$ cat src/rtl/bdl_status_wb.sv
// Descriptor write-back engine: copies flag/status words from the BDL register
// file to the host descriptor using single-word DMA writes, with an ack timeout.
module bdl_status_wb #(
  parameter int AW  = 22,
  parameter int TMO = 255
) (
  input  logic          clk,
  input  logic          rst_n,
  input  logic          start,
  input  logic          mode,
  input  logic [AW-1:0] desc_addr,
  output logic [1:0]    bdl_ra,
  input  logic [15:0]   bdl_rq,
  output logic          dma_req,
  output logic [AW-1:0] dma_addr,
  output logic [15:0]   dma_dout,
  input  logic          dma_ack,
  output logic          busy,
  output logic          done,
  output logic          nxm
);

  typedef enum logic [1:0] {IDLE = 2'd0, LOAD = 2'd1, REQ = 2'd2, FIN = 2'd3} state_t;

  localparam logic [15:0] TMO_LAST = 16'(TMO - 1);

  state_t        state_r, state_s;
  logic          ptr_r, ptr_s;
  logic          mode_r, mode_sel_s;
  logic          timeout_s;
  logic [1:0]    idx_s;
  logic [AW-1:0] base_r;
  logic [15:0]   cnt_r;

  // Byte offset of a descriptor word, keyed by its register-file index.
  function automatic logic [3:0] word_off(input logic [1:0] idx);
    case (idx)
      2'd3:    word_off = 4'd10;
      2'd2:    word_off = 4'd8;
      default: word_off = 4'd0;
    endcase
  endfunction

  // Status 2 (idx 3) is always written before status 1 (idx 2).
  function automatic logic [1:0] word_idx(input logic m, input logic p);
    if (!m) begin
      word_idx = 2'd0;
    end else if (!p) begin
      word_idx = 2'd3;
    end else begin
      word_idx = 2'd2;
    end
  endfunction

  // Next-state logic; an ack in the timeout cycle takes priority over expiry.
  always_comb begin
    state_s   = state_r;
    ptr_s     = ptr_r;
    timeout_s = 1'b0;
    case (state_r)
      IDLE: begin
        if (start) begin
          state_s = LOAD;
          ptr_s   = 1'b0;
        end else begin
          state_s = IDLE;
        end
      end
      LOAD: state_s = REQ;
      REQ: begin
        if (dma_ack) begin
          if (mode_r && !ptr_r) begin
            state_s = LOAD;
            ptr_s   = 1'b1;
          end else begin
            state_s = FIN;
          end
        end else if (cnt_r == TMO_LAST) begin
          state_s   = FIN;
          timeout_s = 1'b1;
        end else begin
          state_s = REQ;
        end
      end
      FIN:     state_s = IDLE;
      default: state_s = IDLE;
    endcase
    mode_sel_s = (state_r == IDLE) ? mode : mode_r;
    idx_s      = word_idx(mode_sel_s, ptr_s);
  end

  // State, datapath and registered outputs.
  always_ff @(posedge clk or negedge rst_n) begin
    if (!rst_n) begin
      state_r  <= IDLE;
      ptr_r    <= 1'b0;
      mode_r   <= 1'b0;
      base_r   <= '0;
      cnt_r    <= 16'd0;
      bdl_ra   <= 2'd0;
      dma_req  <= 1'b0;
      dma_addr <= '0;
      dma_dout <= 16'd0;
      busy     <= 1'b0;
      done     <= 1'b0;
      nxm      <= 1'b0;
    end else begin
      state_r <= state_s;
      ptr_r   <= ptr_s;
      if (state_r == IDLE && start) begin
        base_r <= {desc_addr[AW-1:1], 1'b0};
        mode_r <= mode;
        nxm    <= 1'b0;
      end else if (timeout_s) begin
        nxm <= 1'b1;
      end
      // bdl_ra must be valid throughout LOAD, so it is set on entry.
      if (state_s == LOAD) begin
        bdl_ra <= idx_s;
      end else if (state_s == IDLE) begin
        bdl_ra <= 2'd0;
      end else begin
        bdl_ra <= bdl_ra;
      end
      if (state_r == LOAD) begin
        dma_dout <= bdl_rq;
        dma_addr <= base_r + {{(AW-4){1'b0}}, word_off(bdl_ra)};
        cnt_r    <= 16'd0;
      end else if (state_r == REQ) begin
        cnt_r <= cnt_r + 16'd1;
      end else begin
        cnt_r <= cnt_r;
      end
      dma_req <= (state_s == REQ);
      busy    <= (state_s != IDLE);
      done    <= (state_r == FIN);
    end
  end

endmodule
$ cat config.mk
export PLATFORM = ihp-sg13g2
export DESIGN_NAME = bdl_status_wb
export DESIGN_NICKNAME = d
export VERILOG_FILES = /design/src/rtl/bdl_status_wb.sv
export SDC_FILE = /design/constraint.sdc
export NUM_CORES = 1
export LEC_CHECK = 0
export BUFFER_PORTS_ARGS = -buffer_cell sg13g2_buf_1
export CORE_MARGIN = 20
export CORE_UTILIZATION = 45
export DETAILED_ROUTE_END_ITERATION = 16
export PLACE_DENSITY = 0.76
export SLEW_MARGIN = 25
export SYNTH_ARGS = -nofsm -noshare
export SYNTH_HDL_FRONTEND = slang
export SYNTH_SLANG_ARGS = --single-unit
$ cat constraint.sdc
create_clock -name clk -period 2.6 [get_ports clk]
set_clock_uncertainty 0.05 [all_clocks]
set_input_delay 0.52 -clock clk [delete_from_list [all_inputs] [get_ports clk]]
set_output_delay 0.52 -clock clk [all_outputs]
set_load 0.005 [all_outputs]
==> flow_summary.ini, run 1 <==
[critical_path]
required_ns = 2.77
cpPeakStageDelay_ns = 0.26
cp_top_family = buffers and inverters
r2r-end = dma_dout[8]$_DFFE_PN0P_
crit_path_cell_trace = buf_1, buf_1, nor2b_1, buf_1, buf_1, mux2_1
start_kind = flop
cp_max_fo = 8
crit_path_frequent_cell = buf_1
r2r_slack_ns = 0.90
crit_arrival_ns = 1.86
cp_num_buf_inv = 4
r2r_start = state_r[0]$_DFF_PN0_
end_kind = flop
rr_worst_depth = 6
critPathSlowestCell = nor2b_1
crit_type = flop to flop

[hold_path]
holdPathStages = 2
holdPathEnd = dma_addr[13]$_DFFE_PN0P_
holdCritStartpoint = dma_addr[13]$_DFFE_PN0P_
worstHoldPathType = flop to flop

[detailed_routing]
drt-pass1-iter-count = 4
ant_nets = 0
viasPerCell = 5.91
avgRoutedWirePerCell_um = 25.1
first_iter_violations = 87
routed_wl_um = 12500
vias = 2930
drc = 0

[timing]
period_share_pct = 65.3
final.min_clock_period_ns = 1.70
worst_pin_slew_ns = 0.360
setup_viol = 0
rsz0062_at_grt = false
tns_ns = 0
holdWs_ns = 0.229
hold_viol = 0
slew_viol_final = 0
slew-limit-headroom_pct = 85.7
fmax_mhz = 589
drv_fanout = 1

[placement]
dp_hpwl_um = 9890
gp_congestion = 0.492
postPlaceCellArea_um2 = 7790
io_buffers = 84

[yosys]
ys_types = 28
synth_common_cells = 84 x dfrbpq_1, 45 x o21ai_1, 43 x nand2_1
synth_top_area_share_pct = 58.5
synth_ff_type = dfrbpq_1
ys_seq_area_share_pct = 58.5
synth_area_um2 = 7040
synth_warnings = 1
syn_nets = 408
ys_ff_latch = 84
synth_area_leader_cell = dfrbpq_1
synth_area_leaders = dfrbpq_1 58%, mux2_1 9.0%, o21ai_1 5.8%, nand2_1 4.4%, xnor2_1 3.1%
syn_area_per_cell_um2 = 19.3
netlist_instances = 365
yosysMostFrequentCell = dfrbpq_1

[power]
p_per_area_nw_per_um2 = 554
ir_drop_mv = 5.55
leakage_nw = 473

[grt]
grt_pass1_wl_um = 19800
antenna_found_initial = 0
grt-ovfl-total = 0
grt_max_degree = 17
gr-usage-all-layers_pct = 6.42
grt_pass1_vias = 3045

[die]
die_h_um = 165
start_util_pct = 46.6
io_pins = 87
num_tap_cells = 0
die_x_um = 165
fp.dieArea_um2 = 27200
core_area_um2 = 15100
rows = 32

[final_layout]
drive_above_1_share_pct = 5.24
design_area_um2 = 8240
post-route-util_pct = 54.6
diodes = 0
fin_nets = 529
areaGrowthSynthToFinish_pct = 17.1

[flow_run]
max-cap-violations = 0

[clocking]
cts_buffers = 17
cts_hold_buf = 0
clk_latency_ns = 0.34
root_buffer = buf_4
htreeDepth = 4
cts.sinks = 84
cts_tree = done
clk_pin_slew_ns = 0.03
postCtsSetupBuffers = 0
cts_max_path_buffers = 2
ctsResizeCount = 0

[status]
outcome = finished with violations
failed_checks = max-fanout violations
==> per-stage QoR <==
step / setup WS [ns] / cells / total power (W)
final: 0.903 / 496 / 0.00457
after global routing: 0.744 / 496 / 0.00482
after CTS: 0.874 / 496 / 0.00460
after detailed placement: 0.887 / 467 / 0.00379
after global placement: 0.908 / 467 / 0.00374
after floorplan: 1.19 / 365 / 0.00338
==> sequential cells by signal, summed over array words and instances (netlist names) <==
| register | count |
|---|---|
| mode_r | 1 |
| dma_req | 1 |
| busy | 1 |
| ptr_r | 1 |
| base_r | 21 |
| dma_dout | 16 |
| state_r | 2 |
| cnt_r | 16 |
| dma_addr | 21 |
| done | 1 |
| bdl_ra | 2 |
| nxm | 1 |
==> cell usage in the layout, fill, tap and decap left out, types with 2 or more instances in the layout <==
master    synthesis  final
buf_1            17    114
dfrbpq_1         84     84
o21ai_1          45     45
nand2_1          43     43
mux2_1           35     35
inv_1            16     28
nand3_1          17     17
buf_8             1     17
xnor2_1          15     15
a21oi_1          13     13
nor3_1           13     13
nor4_1           10     10
nor2_1            9      9
nand4_1           9      9
nand2b_1          7      7
xor2_1            6      6
and2_1            5      5
buf_2             0      5
nand3b_1          4      4
a21o_1            3      3
or4_1             2      2
nor2b_1           2      2
or2_1             2      2
and4_1            2      2
==> final cells by class <==
type / count / area [um2]
repair buffers: 120 / 896
tie cells: 1 / 7.26
flip-flops and latches: 84 / 4120
multi-input cells: 246 / 2680
clock inverters: 12 / 65.3
clock buffers: 17 / 392
fillers: 819 / 6850
inverters: 16 / 87.1
==> metal layers <==
layer   GRT usage [%]  wire length [um]
Metal3           9.07              4740
Metal4              0               224
Metal5              0                 0
Metal2           17.6              7490
==> tightest hold or removal path, cell delays in order, from the launching register on <==
cell and delay [ns]:
dfrbpq_1 0.17, nand2_1 0.03, o21ai_1 0.04
==> cell families (layout without fill, tap and decap cells) <==
kind of cell	Yosys count	after routing	synth area share, %
flip-flops	84	84	58.5
XOR/XNOR	21	21	4.33
other	1	1	0.103
AO/OA/AOI/OAI	61	61	8.02
buffers and inverters	34	165	3.33
multiplexers	36	36	9.31
AND/OR/NAND/NOR	128	128	16.4
==> power breakdown <==
group          internal (W)  total (W)  switching (W)
logic              0.000535    0.00105       0.000514
clock network      0.000478   0.000814       0.000336
registers           0.00246    0.00270       0.000240
total               0.00347    0.00457        0.00109
==> how the worst max path moves through the flow <==
| stage | cells past startpoint | from | endpoint | slack (ns) |
|---|---|---|---|---|
| 2_1_floorplan | 5 | start | base_r[5]$_DFFE_PN0P_ | 1.19 |
| 3_3_place_gp | 6 | start | base_r[12]$_DFFE_PN0P_ | 0.91 |
| 3_5_place_dp | 6 | state_r[0]$_DFF_PN0_ | dma_dout[9]$_DFFE_PN0P_ | 0.89 |
| 4_1_cts | 6 | state_r[0]$_DFF_PN0_ | dma_dout[8]$_DFFE_PN0P_ | 0.87 |
| 5_1_grt | 6 | state_r[0]$_DFF_PN0_ | dma_dout[8]$_DFFE_PN0P_ | 0.74 |
| 6_report | 6 | state_r[0]$_DFF_PN0_ | dma_dout[8]$_DFFE_PN0P_ | 0.90 |
No activity file was read; power rests on OpenSTA's default activity.
==> run 2: changes to the inputs <==
==> constraint.sdc (replaced) <==
create_clock -name clk -period 1.7 [get_ports clk]
set_clock_uncertainty 0.05 [all_clocks]
set_input_delay 0.34 -clock clk [delete_from_list [all_inputs] [get_ports clk]]
set_output_delay 0.34 -clock clk [all_outputs]
set_load 0.005 [all_outputs]
==> flow_summary.ini, run 2 (synthesis results as in run 1) <==
[final_layout]
drive_above_1_share_pct = 5.95
fin_nets = 537
layout_common_cells = 118 x buf_1, 84 x dfrbpq_1, 45 x o21ai_1
design_area_um2 = 8310
areaGrowthSynthToFinish_pct = 18.1
diodes = 0
mostFrequentLayoutCell = buf_1
reg.largest.list = base_r (21), dma_addr (21)

[clocking]
cts_max_path_buffers = 2
clk_latency_ns = 0.33
root_buffer = buf_4
cts.sinks = 84
clk_pin_slew_ns = 0.03
cts_buffers = 17
ctsResizeCount = 0
cts_hold_buf = 0
cts_tree = done
htreeDepth = 4
postCtsSetupBuffers = 0

[critical_path]
cpPeakStageDelay_ns = 0.34
crit_path_frequent_cell = nand4_1
crit_path_cell_trace = buf_1, nand4_1, a21oi_1, nand4_1, xor2_1, o21ai_1
critPathSlowestCell = a21oi_1
required_ns = 1.85
crit_arrival_ns = 1.64
cp_max_fo = 6
crit_start = bdl_ra[1]$_DFFE_PN0P_
r2r_start = bdl_ra[1]$_DFFE_PN0P_
end_kind = flop
crit_type = flop to flop
start_kind = flop
r2r_slack_ns = 0.21

[timing]
fmax_mhz = 673
worst_pin_slew_ns = 0.376
rsz0062_at_grt = false
setup_viol = 0
tns_ns = 0
slew-limit-headroom_pct = 85.0
final.min_clock_period_ns = 1.49
slew_viol_final = 0
period_share_pct = 87.4
hold_viol = 0
drv_fanout = 1

[die]
fp.dieArea_um2 = 27200
core_area_um2 = 15100
start_util_pct = 46.6
die_h_um = 165
rows = 32
num_tap_cells = 0
die_x_um = 165
io_pins = 87

[power]
power_frac_seq_pct = 59.2
p_per_area_nw_per_um2 = 844
p_sw_w = 0.00168
combPwrFrac_pct = 23.2
leakage_nw = 471
p_sw_share_pct = 24.0
ir_drop_mv = 7.95
p_int_w = 0.00533
p_clk_share_pct = 17.6

[placement]
io_buffers = 84
gp_congestion = 0.487
postPlaceCellArea_um2 = 7850
dp_hpwl_um = 10100

[grt]
grt_pass1_vias = 3064
grt-ovfl-total = 0
grt_max_degree = 17
metal4_usage_pct = 0.0675
gr-usage-all-layers_pct = 6.63
grt_pass1_wl_um = 20000
busiest_layer = Metal2
grtUsagemetal3_pct = 9.36
antenna_found_initial = 0
grt_use_metal2_pct = 18.1

[detailed_routing]
avgRoutedWirePerCell_um = 25.3
routed_wl_um = 12700
drc = 0
viasPerCell = 5.90
vias = 2972
drt-pass1-iter-count = 4
first_iter_violations = 87
ant_nets = 0

[flow_run]
max-cap-violations = 0

[hold_path]
worstHoldPathType = primary input to flop
holdCritStartpoint = desc_addr[15]

[status]
outcome = finished with violations
failed_checks = max-fanout violations
[run 2: cell count changes in the layout (fill, tap and decap cells not counted), sizes merged]
cell  change
buf       +8
[run 2: final timing paths]
path / endpoint / cells past startpoint
max: dma_addr[8]$_DFFE_PN0P_ / 6
max in group asynchronous: cnt_r[4]$_DFFE_PN0P_ / 4
max reg2reg: dma_addr[8]$_DFFE_PN0P_ / 6
min in group asynchronous: dma_addr[17]$_DFFE_PN0P_ / 1
min: base_r[15]$_DFFE_PN0P_ / 3
min reg2reg: dma_addr[6]$_DFFE_PN0P_ / 2
[run 2: metal layers]
| metal | part of all wire [%] | routed length (um) | up-vias |
|---|---|---|---|
| Metal1 | - | - | 1604 |
| Metal3 | 39 | 4970 | 82 |
| Metal4 | 3.8 | 482 | 0 |
| Metal2 | 57 | 7280 | 1286 |
| Metal5 | 0 | 0 | - |
[run 2: power by group through the flow]
stage / sequential [W] / clock (W) / combinational, W
after floorplan: 0.00409 / 0 / 0.00107
after CTS: 0.00415 / 0.00127 / 0.00166
final: 0.00415 / 0.00124 / 0.00162
after global placement: 0.00415 / 0 / 0.00160
after global routing: 0.00422 / 0.00134 / 0.00184
after detailed placement: 0.00418 / 0 / 0.00164
[run 2: critical path: cells and delay by family (launching register included)]
| family | cells | cell delay, ns |
|---|---|---|
| AO/OA/AOI/OAI | 2 | 0.43 |
| XOR/XNOR | 1 | 0.13 |
| buffers and inverters | 1 | 0.14 |
| flip-flops | 1 | 0.24 |
| AND/OR/NAND/NOR | 2 | 0.38 |
[run 2: area by class of cell]
| class | instances | area, um2 |
|---|---|---|
| Fill cell | 808 | 6790 |
| Sequential cell | 84 | 4120 |
| Multi-Input combinational cell | 246 | 2680 |
| Timing Repair Buffer | 128 | 962 |
| Clock buffer | 17 | 392 |
| Inverter | 16 | 87.1 |
| Clock inverter | 12 | 65.3 |
| Tie cell | 1 | 7.26 |
[run 2: stage by stage]
step	util [%]	std cells	power (W)	setup WS, ns	hold WS (ns)
after floorplan	-	365	0.00517	0.467	0.219
after global placement	52.0	474	0.00574	0.275	0.221
after detailed placement	52.0	475	0.00582	0.249	0.226
after CTS	55.0	504	0.00708	0.244	0.0951
after global routing	55.0	504	0.00740	0.107	0.0714
final	55.0	504	0.00701	0.215	0.110
==> run 3: changes to the inputs <==
--- a/config.mk
+++ b/config.mk
@@ -8,6 +8,7 @@
 export BUFFER_PORTS_ARGS = -buffer_cell sg13g2_buf_1
 export CORE_MARGIN = 20
 export CORE_UTILIZATION = 45
+export CTS_BUF_LIST = sg13g2_buf_8
 export DETAILED_ROUTE_END_ITERATION = 16
 export PLACE_DENSITY = 0.76
 export SLEW_MARGIN = 25
==> flow_summary.ini, run 3 (synthesis results as in run 1) <==
[status]
outcome = finished with violations
failed_checks = max-fanout violations

[grt]
grt_pass1_wl_um = 20000
grt_use_metal2_pct = 18.1
busiest_layer = Metal2
grt_max_degree = 17
grt-ovfl-total = 0
antenna_found_initial = 0
gr-usage-all-layers_pct = 6.63
grt_pass1_vias = 3064
metal4_usage_pct = 0.0675
grtUsagemetal3_pct = 9.36

[clocking]
root_buffer = buf_8
clk_latency_ns = 0.22
cts_hold_buf = 0
clk_pin_slew_ns = 0.03
ctsResizeCount = 0
postCtsSetupBuffers = 0
cts_max_path_buffers = 2
cts_tree = done
cts.sinks = 84
cts_buffers = 17
htreeDepth = 4

[die]
die_h_um = 165
core_area_um2 = 15100
start_util_pct = 46.6
io_pins = 87
rows = 32
fp.dieArea_um2 = 27200
num_tap_cells = 0
die_x_um = 165

[final_layout]
reg.largest.list = base_r (21), dma_addr (21)
fin_nets = 537
diodes = 0
areaGrowthSynthToFinish_pct = 18.2
mostFrequentLayoutCell = buf_1
layout_common_cells = 118 x buf_1, 84 x dfrbpq_1, 45 x o21ai_1
fin_cells = 504
drive_above_1_share_pct = 5.95

[timing]
slew_viol_final = 0
rsz0062_at_grt = false
fmax_mhz = 678
final.min_clock_period_ns = 1.48
period_share_pct = 86.8
drv_fanout = 1
slew-limit-headroom_pct = 84.9
worst_pin_slew_ns = 0.379
hold_viol = 0
tns_ns = 0
setup_viol = 0

[detailed_routing]
viasPerCell = 5.89
first_iter_violations = 87
avgRoutedWirePerCell_um = 25.3
drc = 0
routed_wl_um = 12700
vias = 2968
ant_nets = 0
drt-pass1-iter-count = 4

[critical_path]
cp_max_fo = 6
start_kind = flop
end_kind = flop
crit_arrival_ns = 1.52
required_ns = 1.74
crit_type = flop to flop

[placement]
gp_congestion = 0.487
dp_cells = 475
dp_hpwl_um = 10100
io_buffers = 84

[flow_run]
max-cap-violations = 0

[power]
leakage_nw = 470
ir_drop_mv = 7.94
p_per_area_nw_per_um2 = 845
power_w = 0.00703

[hold_path]
worstHoldPathType = primary input to flop
## run 3: final cells by class
| class | count | area (um2) |
|---|---|---|
| Clock buffer | 17 | 401 |
| Clock inverter | 12 | 65.3 |
| Fill cell | 808 | 6780 |
| Inverter | 16 | 87.1 |
| Multi-Input combinational cell | 246 | 2680 |
| Sequential cell | 84 | 4120 |
| Tie cell | 1 | 7.26 |
| Timing Repair Buffer | 128 | 962 |
## run 3: worst paths after layout
path | start | to | slack, ns | depth (start not counted)
hold reg to reg | dma_addr[6]$_DFFE_PN0P_ | dma_addr[6]$_DFFE_PN0P_ | 0.23 | 2
setup / recovery | bdl_ra[1]$_DFFE_PN0P_ | dma_addr[8]$_DFFE_PN0P_ | 0.22 | 6
hold / removal | desc_addr[15] | base_r[15]$_DFFE_PN0P_ | 0.22 | 3
max in group asynchronous | rst_n | cnt_r[0]$_DFFE_PN0P_ | 0.58 | 4
setup reg to reg | bdl_ra[1]$_DFFE_PN0P_ | dma_addr[8]$_DFFE_PN0P_ | 0.22 | 6
min in group asynchronous | rst_n | dma_addr[17]$_DFFE_PN0P_ | 0.46 | 1
## run 3: worst max-delay path, stage by stage, from the launching register on
cell and delay (ns):
dfrbpq_1 0.23, buf_1 0.14, nand4_1 0.18, a21oi_1 0.33, nand4_1 0.20, xor2_1 0.13
o21ai_1 0.09
## run 3: per-stage QoR
stage | instance area, um2 | setup WS, ns | hold slack (ns) | utilization, %
floorplan | 7040 | 0.467 | 0.219 | -
global placement | 7840 | 0.275 | 0.221 | 52.0
detailed placement | 7850 | 0.249 | 0.226 | 52.0
CTS | 8320 | 0.245 | 0.205 | 55.1
global route | 8320 | 0.109 | 0.192 | 55.1
finish | 8320 | 0.225 | 0.219 | 55.1
## run 3: report_power, final
part,total [W],internal [W],switching [W]
sequential,0.00415,0.00377,0.000382
combinational,0.00162,0.000832,0.000792
clock,0.00125,0.000748,0.000503
## run 3: per-layer routing
| metal | share of wire (%) | vias up | routed length (um) |
|---|---|---|---|
| Metal5 | 0.13 | - | 16 |
| Metal4 | 2.6 | 3 | 333 |
| Metal3 | 39 | 72 | 4980 |
| Metal2 | 58 | 1289 | 7410 |
| Metal1 | - | 1604 | - |
